### config.mk
export PLATFORM = asap7
export DESIGN_NAME = pll_dyncfg_ctrl
export DESIGN_NICKNAME = d
export VERILOG_FILES = /design/src/rtl/pll_dyncfg_ctrl.sv
export SDC_FILE = /design/constraint.sdc
export NUM_CORES = 1
export LEC_CHECK = 0
export BUFFER_PORTS_ARGS = -buffer_cell BUFx4_ASAP7_75t_R
export CAP_MARGIN = 20
export CORE_MARGIN = 1
export CORE_UTILIZATION = 40
export CORNER = BC
export DETAILED_ROUTE_END_ITERATION = 10
export HOLD_SLACK_MARGIN = 5.0
export PLACE_DENSITY = 0.74
export SYNTH_ARGS = -nofsm -noshare
export SYNTH_HDL_FRONTEND = slang
export SYNTH_SLANG_ARGS = --single-unit
### constraint.sdc
# times in ps, capacitances in fF
create_clock -name refclk -period 200 [get_ports refclk]
set_input_delay 40 -clock refclk [delete_from_list [all_inputs] [get_ports refclk]]
set_output_delay 40 -clock refclk [all_outputs]
set_load 0.5 [all_outputs]
### src/rtl/pll_dyncfg_ctrl.sv
// -----------------------------------------------------------------------------
// pll_dyncfg_ctrl
//
// Master side of the EF2 PLL dynamic-configuration port. On an accepted request
// it holds the PLL in reset, writes one output channel's divider and duty
// registers, commits them with load_reg, releases reset and then qualifies
// extlock (stable-count plus timeout).
//
// Ports
//   refclk, reset          sole clock (rising edge) / async active-high reset
//   cfg_valid, cfg_ready   request handshake
//   cfg_chan, cfg_div      channel 0..4 and divide ratio 1..255
//   daddr, di, dcs, dwe    configuration write port
//   load_reg               one-cycle commit strobe
//   pll_rst                PLL reset
//   extlock                PLL lock, asynchronous to refclk
//   busy                   FSM not in IDLE
//   done, err              one-cycle result pulses
//   locked                 qualified lock status
//
// Request handshake: a request transfers on every rising edge where
// cfg_valid && cfg_ready. cfg_ready is high only in IDLE (and not in the first
// cycle after reset); cfg_chan/cfg_div are sampled on that same edge. Nothing
// is queued: cfg_valid while busy is ignored.
//
// Parameter ranges assumed: RST_CYCLES >= 4, WR_GAP >= 1, both below 256.
// -----------------------------------------------------------------------------
module pll_dyncfg_ctrl #(
  parameter logic [5:0] DIV_ADDR_BASE = 6'h10,
  parameter int         RST_CYCLES    = 8,
  parameter int         WR_GAP        = 2,
  parameter int         LOCK_STABLE   = 16,
  parameter int         LOCK_TIMEOUT  = 4096
) (
  input  logic       refclk,
  input  logic       reset,
  input  logic       cfg_valid,
  output logic       cfg_ready,
  input  logic [2:0] cfg_chan,
  input  logic [7:0] cfg_div,
  output logic [5:0] daddr,
  output logic [7:0] di,
  output logic       dcs,
  output logic       dwe,
  output logic       load_reg,
  output logic       pll_rst,
  input  logic       extlock,
  output logic       busy,
  output logic       done,
  output logic       err,
  output logic       locked
);

  localparam int CW = 8;
  localparam int SW = $clog2(LOCK_STABLE + 1);
  localparam int TW = $clog2(LOCK_TIMEOUT + 1);

  localparam logic [CW-1:0] RST_LAST = CW'(RST_CYCLES - 1);
  localparam logic [CW-1:0] GAP_LAST = CW'(WR_GAP - 1);
  localparam logic [SW-1:0] STAB_MAX = SW'(LOCK_STABLE);
  localparam logic [TW-1:0] TMO_MAX  = TW'(LOCK_TIMEOUT);

  typedef enum logic [3:0] {
    S_IDLE,
    S_RST_HOLD,
    S_WR_DIV,
    S_GAP1,
    S_WR_DUTY,
    S_GAP2,
    S_LOAD,
    S_RELEASE,
    S_WAIT_LOCK
  } state_t;

  state_t state, state_nx;

  // boot_q is high from reset until the first clock edge; it keeps pll_rst
  // asserted and cfg_ready low for that one cycle.
  logic          boot_q;
  logic          ext_s1, lk;
  logic [2:0]    chan_q, chan_nx;
  logic [7:0]    div_q, div_nx;
  logic [CW-1:0] cnt_q, cnt_nx;
  logic [SW-1:0] stab_q, stab_nx, stab_inc;
  logic [TW-1:0] tmo_q, tmo_nx, tmo_inc;
  logic [5:0]    daddr_nx;
  logic [7:0]    di_nx;
  logic          done_nx, err_nx, locked_nx;
  logic          accept, legal;
  logic [5:0]    div_addr;

  assign accept   = cfg_valid && cfg_ready;
  assign legal    = (cfg_chan <= 3'd4) && (cfg_div != 8'd0);
  assign div_addr = DIV_ADDR_BASE + {2'b00, chan_q, 1'b0};

  // Saturating run length of consecutive lk=1 cycles.
  assign stab_inc = !lk ? '0 : ((stab_q == STAB_MAX) ? STAB_MAX : stab_q + SW'(1));
  assign tmo_inc  = tmo_q + TW'(1);

  assign cfg_ready = (state == S_IDLE) && !boot_q;
  assign busy      = (state != S_IDLE);
  assign dcs       = (state == S_WR_DIV) || (state == S_WR_DUTY);
  assign dwe       = dcs;
  assign load_reg  = (state == S_LOAD);
  assign pll_rst   = boot_q || (state inside {S_RST_HOLD, S_WR_DIV, S_GAP1,
                                              S_WR_DUTY, S_GAP2, S_LOAD});

  always_comb begin
    state_nx  = state;
    chan_nx   = chan_q;
    div_nx    = div_q;
    cnt_nx    = cnt_q;
    stab_nx   = '0;
    tmo_nx    = '0;
    daddr_nx  = daddr;
    di_nx     = di;
    done_nx   = 1'b0;
    err_nx    = 1'b0;
    locked_nx = locked;

    unique case (state)
      S_IDLE: begin
        stab_nx   = stab_inc;
        locked_nx = (stab_inc == STAB_MAX);
        if (accept) begin
          if (legal) begin
            state_nx  = S_RST_HOLD;
            chan_nx   = cfg_chan;
            div_nx    = cfg_div;
            cnt_nx    = '0;
            stab_nx   = '0;
            locked_nx = 1'b0;
          end else begin
            // Illegal request is consumed but only reported.
            err_nx = 1'b1;
          end
        end
      end
      S_RST_HOLD: begin
        if (cnt_q == RST_LAST) begin
          cnt_nx   = '0;
          state_nx = S_WR_DIV;
          daddr_nx = div_addr;
          di_nx    = div_q - 8'd1;
        end else begin
          cnt_nx = cnt_q + CW'(1);
        end
      end
      S_WR_DIV: state_nx = S_GAP1;
      S_GAP1: begin
        if (cnt_q == GAP_LAST) begin
          cnt_nx   = '0;
          state_nx = S_WR_DUTY;
          daddr_nx = div_addr + 6'd1;
          di_nx    = div_q >> 1;
        end else begin
          cnt_nx = cnt_q + CW'(1);
        end
      end
      S_WR_DUTY: state_nx = S_GAP2;
      S_GAP2: begin
        if (cnt_q == GAP_LAST) begin
          cnt_nx   = '0;
          state_nx = S_LOAD;
        end else begin
          cnt_nx = cnt_q + CW'(1);
        end
      end
      S_LOAD: state_nx = S_RELEASE;
      S_RELEASE: begin
        // Timeout counts from the release cycle, so a timeout err lands
        // exactly LOCK_TIMEOUT cycles after RELEASE.
        tmo_nx   = TW'(1);
        state_nx = S_WAIT_LOCK;
      end
      S_WAIT_LOCK: begin
        stab_nx = stab_inc;
        tmo_nx  = tmo_inc;
        if (stab_inc == STAB_MAX) begin
          // Success takes priority over a simultaneous timeout.
          done_nx   = 1'b1;
          locked_nx = 1'b1;
          state_nx  = S_IDLE;
        end else if (tmo_inc == TMO_MAX) begin
          err_nx    = 1'b1;
          locked_nx = 1'b0;
          state_nx  = S_IDLE;
        end
      end
      default: state_nx = S_IDLE;
    endcase
  end

  always_ff @(posedge refclk or posedge reset) begin
    if (reset) begin
      state  <= S_IDLE;
      boot_q <= 1'b1;
      ext_s1 <= 1'b0;
      lk     <= 1'b0;
      chan_q <= '0;
      div_q  <= '0;
      cnt_q  <= '0;
      stab_q <= '0;
      tmo_q  <= '0;
      daddr  <= '0;
      di     <= '0;
      done   <= 1'b0;
      err    <= 1'b0;
      locked <= 1'b0;
    end else begin
      state  <= state_nx;
      boot_q <= 1'b0;
      ext_s1 <= extlock;
      lk     <= ext_s1;
      chan_q <= chan_nx;
      div_q  <= div_nx;
      cnt_q  <= cnt_nx;
      stab_q <= stab_nx;
      tmo_q  <= tmo_nx;
      daddr  <= daddr_nx;
      di     <= di_nx;
      done   <= done_nx;
      err    <= err_nx;
      locked <= locked_nx;
    end
  end

endmodule

[After elaboration in Yosys (flattened, before gate mapping)]
Index checks and enable logic that the tools add are counted.
Cells by class
  $add $sub $neg: 6
  multipliers: 0
  divide/modulo/power cells: 0
  magnitude comparators: 1
  equal/unequal tests: 19
  shift operators: 0
  muxes and demuxes: 37
  bitwise operators: 0
  reduce and logical (&&, ||, !) cells: 19
Operators by type and width (count)
  two-way mux 8 bit: 6
  case mux 4 bit (9 select lines): 1
  two-way mux 4 bit: 7
  case mux 13 bit (2 select lines): 1
  case mux 8 bit (3 select lines): 1
  two-way mux 5 bit: 4
  == test 4 x 3 -> 1 bit (second input constant): 4
  case mux 8 bit (2 select lines): 1
  adder 13 x 1 -> 13 bit (second input constant): 1
  == test 13 bit (second input constant): 1
  two-way mux 6 bit: 2
  case mux 6 bit (2 select lines): 1
  == test 5 bit (second input constant): 2
  two-way mux 1 bit: 10
  case mux 5 bit (2 select lines): 1
  AND reduction 3 bit: 3
  adder 8 x 1 -> 8 bit (second input constant): 1
  == test 4 x 2 -> 1 bit (second input constant): 2
  == test 8 x 1 -> 1 bit (second input constant): 1
  == test 8 x 3 -> 1 bit (second input constant): 1
  nonzero test 8 bit: 1
  subtractor 8 x 1 -> 8 bit (second input constant): 1
  adder 5 x 4 -> 6 bit (first input constant): 1
  adder 6 x 1 -> 6 bit (second input constant): 1
  19 further kinds: 27
Word-level totals
  register bits: 61
  bits in latches: 0
  memory bits (writable): 0
  memory bits (read-only): 0
  input bits: 15
  output and inout port bits: 23
  word-level logic and storage cells: 96
  memories: 0

[Depth between registers and ports, before layout]
Gate-level depths: netlist of run 1.
  depth after elaboration: 7
  mapped depth: 8
  gate-level depth less buffers: 5

[Least setup slack after synthesis of run 1]
No wires, ideal clock.
  path type: register to register
  start: register tmo_q[0]
  end: register tmo_q[10]
  setup time: 14.6 ps
  arrival time: 203.8 ps
  required time: 185.4 ps
  path slack: -18.5 ps
  stages on the path, launching flop included: 6
  path buffers: 0
  period minus slack after synthesis: 218.5 ps
  cells stage by stage: DFFASRHQNx1 OR5x1 OR4x1 OR3x1 XOR2x2 AND2x2
On the way
  cells in the longest elaborated chain, start to end: 2
RTL lines
  start, declared: RTL line 85  | logic [TW-1:0] tmo_q, tmo_nx, tmo_inc;
  start signal, assigned: RTL line 219  | tmo_q <= tmo_nx;
  adder 13 x 1 -> 13 bit: RTL line 98  | assign tmo_inc = tmo_q + TW'(1);
  case mux 13 bit (2 select lines): RTL line 121  | unique case (state)
  net tmo_nx[10]: RTL line 85
The timed path passes the listed nets, and every way through them passes these cells.
A chain may end at the register's enable or synchronous reset.

[Worst setup path after layout of run 1]
  start: register state[2]
  end: register div_q[4]
On the way
  cells in the longest elaborated chain, start to end: 4
RTL lines
  start, declared: RTL line 75  | state_t state, state_nx;
  start signal, assigned: RTL line 211  | state <= state_nx;
  logical NOT 4 bit (*): RTL line 100, 121
  logical AND 1 bit: RTL line 100  | assign cfg_ready = (state == S_IDLE) && !boot_q;
  logical AND 1 bit: RTL line 92  | assign accept = cfg_valid && cfg_ready;
  AND reduction 3 bit (no line) (*)
  end signal, assigned: RTL line 216  | div_q <= div_nx;
  end, declared: RTL line 82  | logic [7:0] div_q, div_nx;
Mark *: on every way between the ends. The rest lies on a longest branch, timed or not.

==> flow_summary.toml, run 1 <==
[flow_run]
cap_violations = 0

[timing]
period_needed_ps = 220
fin_crit_sh_pct = 110
skew_ps = 3.18
rsz0062_at_grt = "yes"
finalWorstSetupSlack_ps = -20.2
hold_viol_final = 0
slew_viol_final = 0
fmax_ghz = 4.54
slew_headroom_pct = 72.0
worst_slew_pin_slew_ps = 89.6
setup_violations = 27

[layout]
layout.nets = 499
fin_util_pct = 54.9
postLayoutCellArea_um2 = 64.3
seqCellArea_um2 = 22.7
multi_input_area_um2 = 22.6
mostFrequentLayoutCells = "DFFASRHQNx1 (60), TIEHIx1 (60), BUFx3 (51), INVx1 (39), BUFx4 (39)"
layout-drive-gt1-share_pct = 42.7
area_growth_pct = 35.8
fill_cells = 577
n_antenna_cell = 0

[place]
gp_congestion = 0.579
hpwl_um = 685
portBuffers = 36
placed_area_um2 = 58.9

[worst_setup_path]
crit_path_start = "state[2]"
worst_setup_path_start_kind = "register"
reg2reg_slack_ps = -20
crit_required_ps = 232
r2r-end = "div_q[4]"
critPathMaxStageDelay_ps = 46
crit_slowest_cell = "DFFASRHQNx1"
critical_path_class = "register to register"
ff2ff_path_depth = 9
end_kind = "register"
r2r-start = "state[2]"
cp.arrival_ps = 252
path_max_fanout = 6
path_cells = "BUFx3 > AND4x2 > BUFx6f > AND3x4 > BUFx6f > NAND2x2 > BUFx6f > NAND2x2 > OA21x2"
crit_top_cell = "BUFx6f"

[cts]
ctsRootBufferMaster = "BUFx4"
cts.clk_slew.worst_paths_ps = 17
cts_made_buffers = 9
cts_tree = "done"
cts_buffer_depth = 2
clock_latency_ps = 46
htreeDepth = 3
clock_sinks = 60

[outcome]
status = "complete, but fails checks"
violations = "setup timing"

[hold_path]
hold_path.class = "input pin to register"
min_path_cells = 2
whs_endpoint = "ext_s1"
min_from = "extlock"

[route]
avgRoutedWirePerCell_um = 1.66
routed_wl_um = 943
ant_nets = 0
vias = 3556
drt_first_pass_iters = 4
wl_m2_um = 338
dr_wl_m4_um = 87
vias_per_cell = 6.25
remaining_drc_errors = 0
wl_m3_um = 488
drt_iter0_drc = 93

[logic_synthesis]
seq_area_frac_synth_pct = 48.0
yosys.area.top_type = "DFFASRHQNx1"
synth_top_area_share_pct = 48.0
syn_inst = 322
ys_warn_count = 1
ys_ff_latch = 60
ys.flop_type = "DFFASRHQNx1"
synth.distinct_cells = 36
synth_area_um2 = 47.4
syn_avg_cell_area_um2 = 0.147
async_flop_share_pct = 100
ys_top_cells_by_area = "DFFASRHQNx1 (48%), OA21x2 (6.2%), NAND2x1 (5.5%)"

[die]
ios = 38
dieHeight_um = 12.9
core_um2 = 117
dieArea_um2 = 166
start_util_pct = 40.4
num_rows = 40
die_w_um = 12.9

[power_and_ir_drop]
peakVddDrop_mv = 18.2
total_power_uw = 2260
leakagePower_uw = 0.0367
p_per_area_nw_per_um2 = 35100

[grt]
grt_pass1_wl_um = 1480
grt_max_degree = 31
grt_usage_pct = 6.89
grt_pass1_vias = 3295
overflow = 0
-- worst max path at each step --
stage	endpoint	slack, ps	depth (start not counted)
final	div_q[4]	-20	9
after CTS	pll_rst	-20	5
after global placement	cnt_q[3]	2	6
after global routing	pll_rst	-25	5
after detailed placement	state[1]	1	6
after floorplan	tmo_q[10]	-18	5
-- repair_timing --
action,4_1_cts,5_1_grt
setup buffers,13,11
hold buffers,1,0
endpoints found under the hold margin,1,0
setup endpoints to repair,6,39
cloned,0,3
gates resized for setup,23,19
pin swaps,3,20
-- critical path: cells and delay by family, from the launching register on --
family,cells,cell delay (ps)
DFF,1,46
buffers and inverters,4,65
and+or+nand+nor,4,72
AOI/OAI and AO/OA,1,16
-- per-stage QoR --
| stage | setup TNS (ps) | hold WS (ps) | std cells | setup WS [ps] |
|---|---|---|---|---|
| 3_3_place_gp | 0 | 31.4 | 526 | 1.83 |
| 4_1_cts | -216 | 7.43 | 555 | -19.9 |
| 3_5_place_dp | 0 | 31.4 | 526 | 1.04 |
| 5_1_grt | -411 | 5.20 | 569 | -25.4 |
| 6_report | -313 | 7.76 | 569 | -20.2 |
| 2_1_floorplan | -74.8 | 30.0 | 382 | -18.5 |
-- cells in the mapped netlist, types with 3 or more instances --
master and number:
XOR2x2 7, BUFx6f 3, DFFASRHQNx1 60, XNOR2x2 7, OR2x2 3, NAND2x1 30, NOR2x1 5, AO32x1 4
AND5x1 5, AND4x1 8, AOI21x1 4, AND2x2 14, AO21x1 14, OA21x2 29, OAI21x1 8, OA211x2 6
AND3x1 23, BUFx2 10, OR3x1 9, OR4x1 8, INVx1 42, OAI22x1 3
-- routing by layer --
layer	track usage [%]	up-vias	part of all wire (%)
M5	2.40	0	3.1
M2	15.0	1950	36
M7	0	-	0
M4	1.96	28	9.2
M3	14.3	200	52
M1	-	1378	-
M6	0	0	0
-- kinds of logic (layout without fill, tap and decap cells) --
group / Yosys count / in the layout / synth area share (%)
AND/OR/NAND/NOR: 112 / 113 / 22.3
other: 2 / 62 / 0.185
buffers and inverters: 55 / 160 / 6.34
XOR/XNOR: 14 / 14 / 4.74
AO/OA/AOI/OAI: 78 / 79 / 18.2
adder cells (fa/ha/maj): 1 / 1 / 0.277
flip-flops: 60 / 60 / 48.0
-- where the power goes --
part / internal (uW) / switching [uW]
registers: 515 / 99.5
logic: 760 / 551
clock network: 151 / 179
-- flip-flops by register name, indices dropped and copies added (netlist names) --
register / cells
boot_q: 1
chan_q: 3
cnt_q: 8
daddr: 5
di: 8
div_q: 8
done: 1
err: 1
ext_s1: 1
lk: 1
locked: 1
stab_q: 5
state: 4
tmo_q: 13
-- layout make-up --
cell class,instances,area share [%]
tap,80,3.63
inverter,42,2.99
clock buffer,11,1.81
multi-input combinational,207,35.2
clock inverter,5,0.680
tie,62,4.22
timing repair buffer,102,16.2
sequential,60,35.4
No activity file was read; power rests on OpenSTA's default activity.
==> inputs of run 2 (changes only) <==
--- a/config.mk
+++ b/config.mk
@@ -12,7 +12,6 @@
 export CORNER = BC
 export DETAILED_ROUTE_END_ITERATION = 10
 export HOLD_SLACK_MARGIN = 5.0
-export PLACE_DENSITY = 0.74
 export SYNTH_ARGS = -nofsm -noshare
 export SYNTH_HDL_FRONTEND = slang
 export SYNTH_SLANG_ARGS = --single-unit
==> run 2 against run 1 <==
  * The run still ends with setup timing unresolved
  * Flip-flop and latch count did not move
  * Total power rose by 4.6%
  * Die area did not move
  * Wire length fell by 1.7%
==> flow_summary.toml, run 2 (synthesis gave the netlist of run 1 again) <==
[worst_setup_path]
cp.arrival_ps = 179
crit_required_ps = 160
r2r-end = "div_q[7]"
crit_slowest_cell = "DFFASRHQNx1"
reg2reg_slack_ps = -18
cp_top_family = "flip-flops"
ff2ff_path_depth = 9
critical_path_class = "register to output port"
path_max_fanout = 3
critPathBufInv = 3
path_cells = "BUFx3 > AND4x2 > BUFx6f > AND2x4 > BUFx6f"
end_kind = "output port"
critPathMaxStageDelay_ps = 48
crit_top_cell = "BUFx6f"
r2r-start = "state[0]"
worst_setup_path_start_kind = "register"

[die]
core_um2 = 117
ios = 38
die_w_um = 12.9
num_rows = 40
dieArea_um2 = 166
dieHeight_um = 12.9
start_util_pct = 40.4

[grt]
overflow = 0
grt_pass1_wl_um = 1490
grt_pass1_vias = 3276
grt_usage_pct = 7.09
grt_max_degree = 34

[hold_path]
min_from = "cfg_div[4]"
whs_endpoint = "div_q[4]"
min_path_cells = 2
hold_path.class = "input pin to register"

[layout]
largest_register = "tmo_q"
n_antenna_cell = 0
postLayoutCellArea_um2 = 64.5
area_growth_pct = 36.1
largest_register_ffs = 13
layout.nets = 496
layout-drive-gt1-share_pct = 42.0
fin_util_pct = 55.0
mostFrequentLayoutCells = "DFFASRHQNx1 (60), TIEHIx1 (60), BUFx3 (53), INVx1 (40), BUFx4 (39)"

[timing]
slew_headroom_pct = 72.5
fmax_ghz = 4.57
hold_slack_ps = 12.4
hold_viol_final = 0
finalWorstSetupSlack_ps = -18.8
fin_crit_sh_pct = 109
skew_ps = 3.37
period_needed_ps = 219
setup_violations = 28
rsz0062_at_grt = "yes"
worst_slew_pin_slew_ps = 87.9
slew_viol_final = 0

[cts]
clock_sinks = 60
cts_buffer_depth = 2
htreeDepth = 3
cts.clk_slew.worst_paths_ps = 16
cts_tree = "done"
cts_made_buffers = 9
clock_latency_ps = 47
ctsRootBufferMaster = "BUFx4"

[power_and_ir_drop]
p_per_area_nw_per_um2 = 36600
total_power_uw = 2360
leakagePower_uw = 0.0364
peakVddDrop_mv = 13.7

[place]
hpwl_um = 671
place_ws_ps = 2.95
portBuffers = 36
placed_area_um2 = 59.1
gp_congestion = 0.522

[route]
vias_per_cell = 6.23
ant_nets = 0
avgRoutedWirePerCell_um = 1.64
vias = 3525
drt_iter0_drc = 87
remaining_drc_errors = 0
routed_wl_um = 927
drt_first_pass_iters = 2

[outcome]
violations = "setup timing"
status = "complete, but fails checks"

[flow_run]
cap_violations = 0
run 2: cell types whose count changed in the layout (fill, tap and decap cells not counted), sizes merged:
cell,previous run,this run
BUF,113,115
INV,47,43
OR4,9,8
run 2: repair_timing:
action / CTS / global route
gates cloned: 0 / 2
setup buffers: 10 / 9
hold endpoints to repair: 1 / 1
hold buffers: 1 / 1
endpoints found under the setup margin: 6 / 40
pin swaps: 7 / 18
gates resized for setup: 17 / 19
run 2: area by class of cell:
| class | count | area [um2] |
|---|---|---|
| flip-flops and latches | 60 | 22.7 |
| clock buffers | 15 | 2.14 |
| multi-input cells | 206 | 22.6 |
| clock inverters | 1 | 0.0875 |
| well taps | 80 | 2.33 |
| inverters | 42 | 1.90 |
| fillers | 618 | 52.8 |
| repair buffers | 100 | 9.97 |
| tie cells | 62 | 2.71 |
run 2: metal layers:
metal / up-vias / share of wire, % / wire length [um] / global-route usage (%)
M5: 0 / 2.4 / 22 / 2.32
M2: 1958 / 39 / 358 / 15.7
M7: - / 0 / 0 / 0
M4: 27 / 9.5 / 88 / 3.07
M6: 0 / 0 / 0 / 0
M3: 171 / 49 / 456 / 13.8
M1: 1369 / - / - / -
run 2: how the worst max path moves through the flow:
stage                           end  startpoint  cells past startpoint  slack, ps
after global placement     cnt_q[4]  cfg_div[2]                      7          3
after floorplan           tmo_q[10]    tmo_q[0]                      5        -18
after global routing      cfg_ready    state[0]                      5        -25
after CTS                 cfg_ready    state[0]                      5        -19
final                     cfg_ready    state[0]                      5        -19
after detailed placement   cnt_q[4]  cfg_div[2]                      7          3
run 2: worst register-to-register path, delay by kind of cell (launching register included):
kind,cells,stage delay [ps]
AO/OA/AOI/OAI,1,17
buffers and inverters,4,67
flip-flops,1,48
AND/OR/NAND/NOR,4,73
run 2: per-stage QoR:
stage	TNS, ps	instances
floorplan	-74.8	382
global placement	0	528
detailed placement	0	528
CTS	-257	554
global route	-479	566
finish	-347	566
run 2: where the power goes:
part           switching [uW]  leakage, uW  internal [uW]
Combinational             542       0.0280            761
Sequential               95.8      0.00653            515
Clock                     169      0.00189            277
==> inputs of run 3 (changes only) <==
--- a/config.mk
+++ b/config.mk
@@ -8,7 +8,7 @@
 export BUFFER_PORTS_ARGS = -buffer_cell BUFx4_ASAP7_75t_R
 export CAP_MARGIN = 20
 export CORE_MARGIN = 1
-export CORE_UTILIZATION = 40
+export CORE_UTILIZATION = 37
 export CORNER = BC
 export DETAILED_ROUTE_END_ITERATION = 10
 export HOLD_SLACK_MARGIN = 5.0
==> run 3 against run 2 <==
  * The run still ends with setup timing unresolved
  * Critical path depth is the same
  * Wire length increased by 6.1%
  * Non-clock buffer count is 4 higher
  * Maximum frequency increased by 1.4%
  * Sequential power hardly changed
  * Largest power group unchanged
  * Final cell count is 1.2% higher
  * Hold slack worse by 0.18 ps
  * Sequential share of layout area shrank 0.32 points
  * Largest cell class unchanged
  * Total power increased by 2.0%
  * Critical endpoint is now pll_rst
  * Die area increased by 6.8%
==> flow_summary.toml, run 3 (synthesis gave the netlist of run 1 again) <==
[outcome]
status = "complete, but fails checks"
violations = "setup timing"

[grt]
overflow = 0
grt-busiest-layer = "M2"
use_m4_pct = 2.01
use_m2_pct = 15.2
grtUsagem3_pct = 12.9
grt_pass1_vias = 3153
grt_usage_pct = 6.70
grt_max_degree = 22
grt_pass1_wl_um = 1510

[cts]
clock_latency_ps = 47
cts_buffer_depth = 2
cts.clk_slew.worst_paths_ps = 15
clock_sinks = 60
ctsRootBufferMaster = "BUFx4"
htreeDepth = 3
cts_tree = "done"
cts_made_buffers = 9

[die]
core_um2 = 125
ios = 38
die_w_um = 13.3
dieArea_um2 = 177
dieHeight_um = 13.3
start_util_pct = 37.9
num_rows = 41

[place]
hpwl_um = 680
placed_cells = 527
portBuffers = 36
place_ws_ps = -0.507
gp_congestion = 0.538

[route]
drt_first_pass_iters = 3
vias = 3589
vias_per_cell = 6.26
ant_nets = 0
wl_m2_um = 389
dr_wl_m4_um = 71
wl_m3_um = 488
avgRoutedWirePerCell_um = 1.72
routed_wl_um = 984
drt_iter0_drc = 86
remaining_drc_errors = 0

[timing]
slew_headroom_pct = 76.4
fmax_ghz = 4.63
hold_viol_final = 0
fin_crit_sh_pct = 108
setup_tns_ps = -220
setup_violations = 24
slew_viol_final = 0
finalWorstSetupSlack_ps = -15.8
worst_slew_pin_slew_ps = 75.6
skew_ps = 3.27
rsz0062_at_grt = "yes"
period_needed_ps = 216

[power_and_ir_drop]
p_seq_share_pct = 25.3
swShare_pct = 34.7
power.switching_uw = 834
peakVddDrop_mv = 16.4
clkPwrFrac_pct = 18.0
p_comb_share_pct = 56.8
p_per_area_nw_per_um2 = 37000
leakagePower_uw = 0.0371
p_int_uw = 1570

[worst_setup_path]
end_kind = "output port"
reg2reg_slack_ps = -13
crit_slowest_cell = "DFFASRHQNx1"
path_cells = "BUFx3 > AND3x4 > AO21x1 > OAI21x1 > BUFx4f"
critical_path_class = "register to output port"
cp.arrival_ps = 176
worst_setup_path_start_kind = "register"
path_max_fanout = 4
ff2ff_path_depth = 9
critPathMaxStageDelay_ps = 45
crit_required_ps = 160
r2r-end = "div_q[6]"
r2r-start = "state[0]"

[layout]
multi_input_area_um2 = 22.6
area_growth_pct = 37.4
final_cells = 573
layout.nets = 501
fill_cells = 642
n_antenna_cell = 0
layout-drive-gt1-share_pct = 42.6
largest_register = "tmo_q"
largest_register_ffs = 13
mostFrequentLayoutCells = "DFFASRHQNx1 (60), TIEHIx1 (60), BUFx3 (53), INVx1 (39), BUFx4 (39)"
seqCellArea_um2 = 22.7

[flow_run]
cap_violations = 0

[hold_path]
hold_path.class = "input pin to async pin"
[run 3: power groups by stage]
stage	Combinational (uW)	Sequential, uW	Clock (uW)
2_1_floorplan	840	624	0
3_3_place_gp	1120	613	0
3_5_place_dp	1130	614	0
4_1_cts	1280	605	436
5_1_grt	1420	615	453
6_report	1370	608	432
[run 3: routing by layer]
metal | vias to the layer above | share of wire (%)
M7 | - | 0
M6 | 0 | 0
M5 | 0 | 3.6
M4 | 36 | 7.2
M3 | 167 | 50
M2 | 2004 | 40
M1 | 1382 | -
[run 3: final cells by class]
type	count	share of cell area, %
Multi-Input combinational cell	207	34.8
Clock buffer	15	3.14
Sequential cell	60	35.0
Tie cell	62	4.17
Inverter	42	2.96
Timing Repair Buffer	104	16.2
Tap cell	82	3.67
Clock inverter	1	0.157
[run 3: how the worst max path moves through the flow]
stage	cells after the start	startpoint	to	slack, ps
final	5	state[0]	pll_rst	-16
after global routing	5	state[1]	pll_rst	-22
after CTS	5	state[2]	pll_rst	-15
after detailed placement	6	cfg_div[2]	state[1]	-0.5
after global placement	6	cfg_div[2]	state[1]	0.8
after floorplan	5	tmo_q[0]	tmo_q[10]	-18
[run 3: timing repair]
action / CTS / global route
gates cloned: 1 / 3
endpoints found under the setup margin: 6 / 35
setup buffers: 15 / 10
pin swaps: 8 / 20
hold buffers: 1 / 1
hold endpoints to repair: 1 / 1
resized for setup: 29 / 11
[run 3: critical path: cells and delay by family, from the launching register on]
kind | cells | cell delay [ps]
simple gates | 1 | 20
buf+inv | 2 | 35
compound gates | 2 | 29
flops | 1 | 45
[run 3: metrics by stage]
| stage | power (uW) | hold slack, ps | utilization (%) | area [um2] |
|---|---|---|---|---|
| 4_1_cts | 2320 | 6.47 | 50.8 | 63.4 |
| 2_1_floorplan | 1460 | 30.0 | - | 50.3 |
| 3_3_place_gp | 1740 | 31.2 | 47.2 | 58.9 |
| 5_1_grt | 2490 | 8.98 | 52.1 | 65.1 |
| 6_report | 2410 | 12.2 | 52.1 | 65.1 |
| 3_5_place_dp | 1740 | 31.6 | 47.2 | 58.9 |
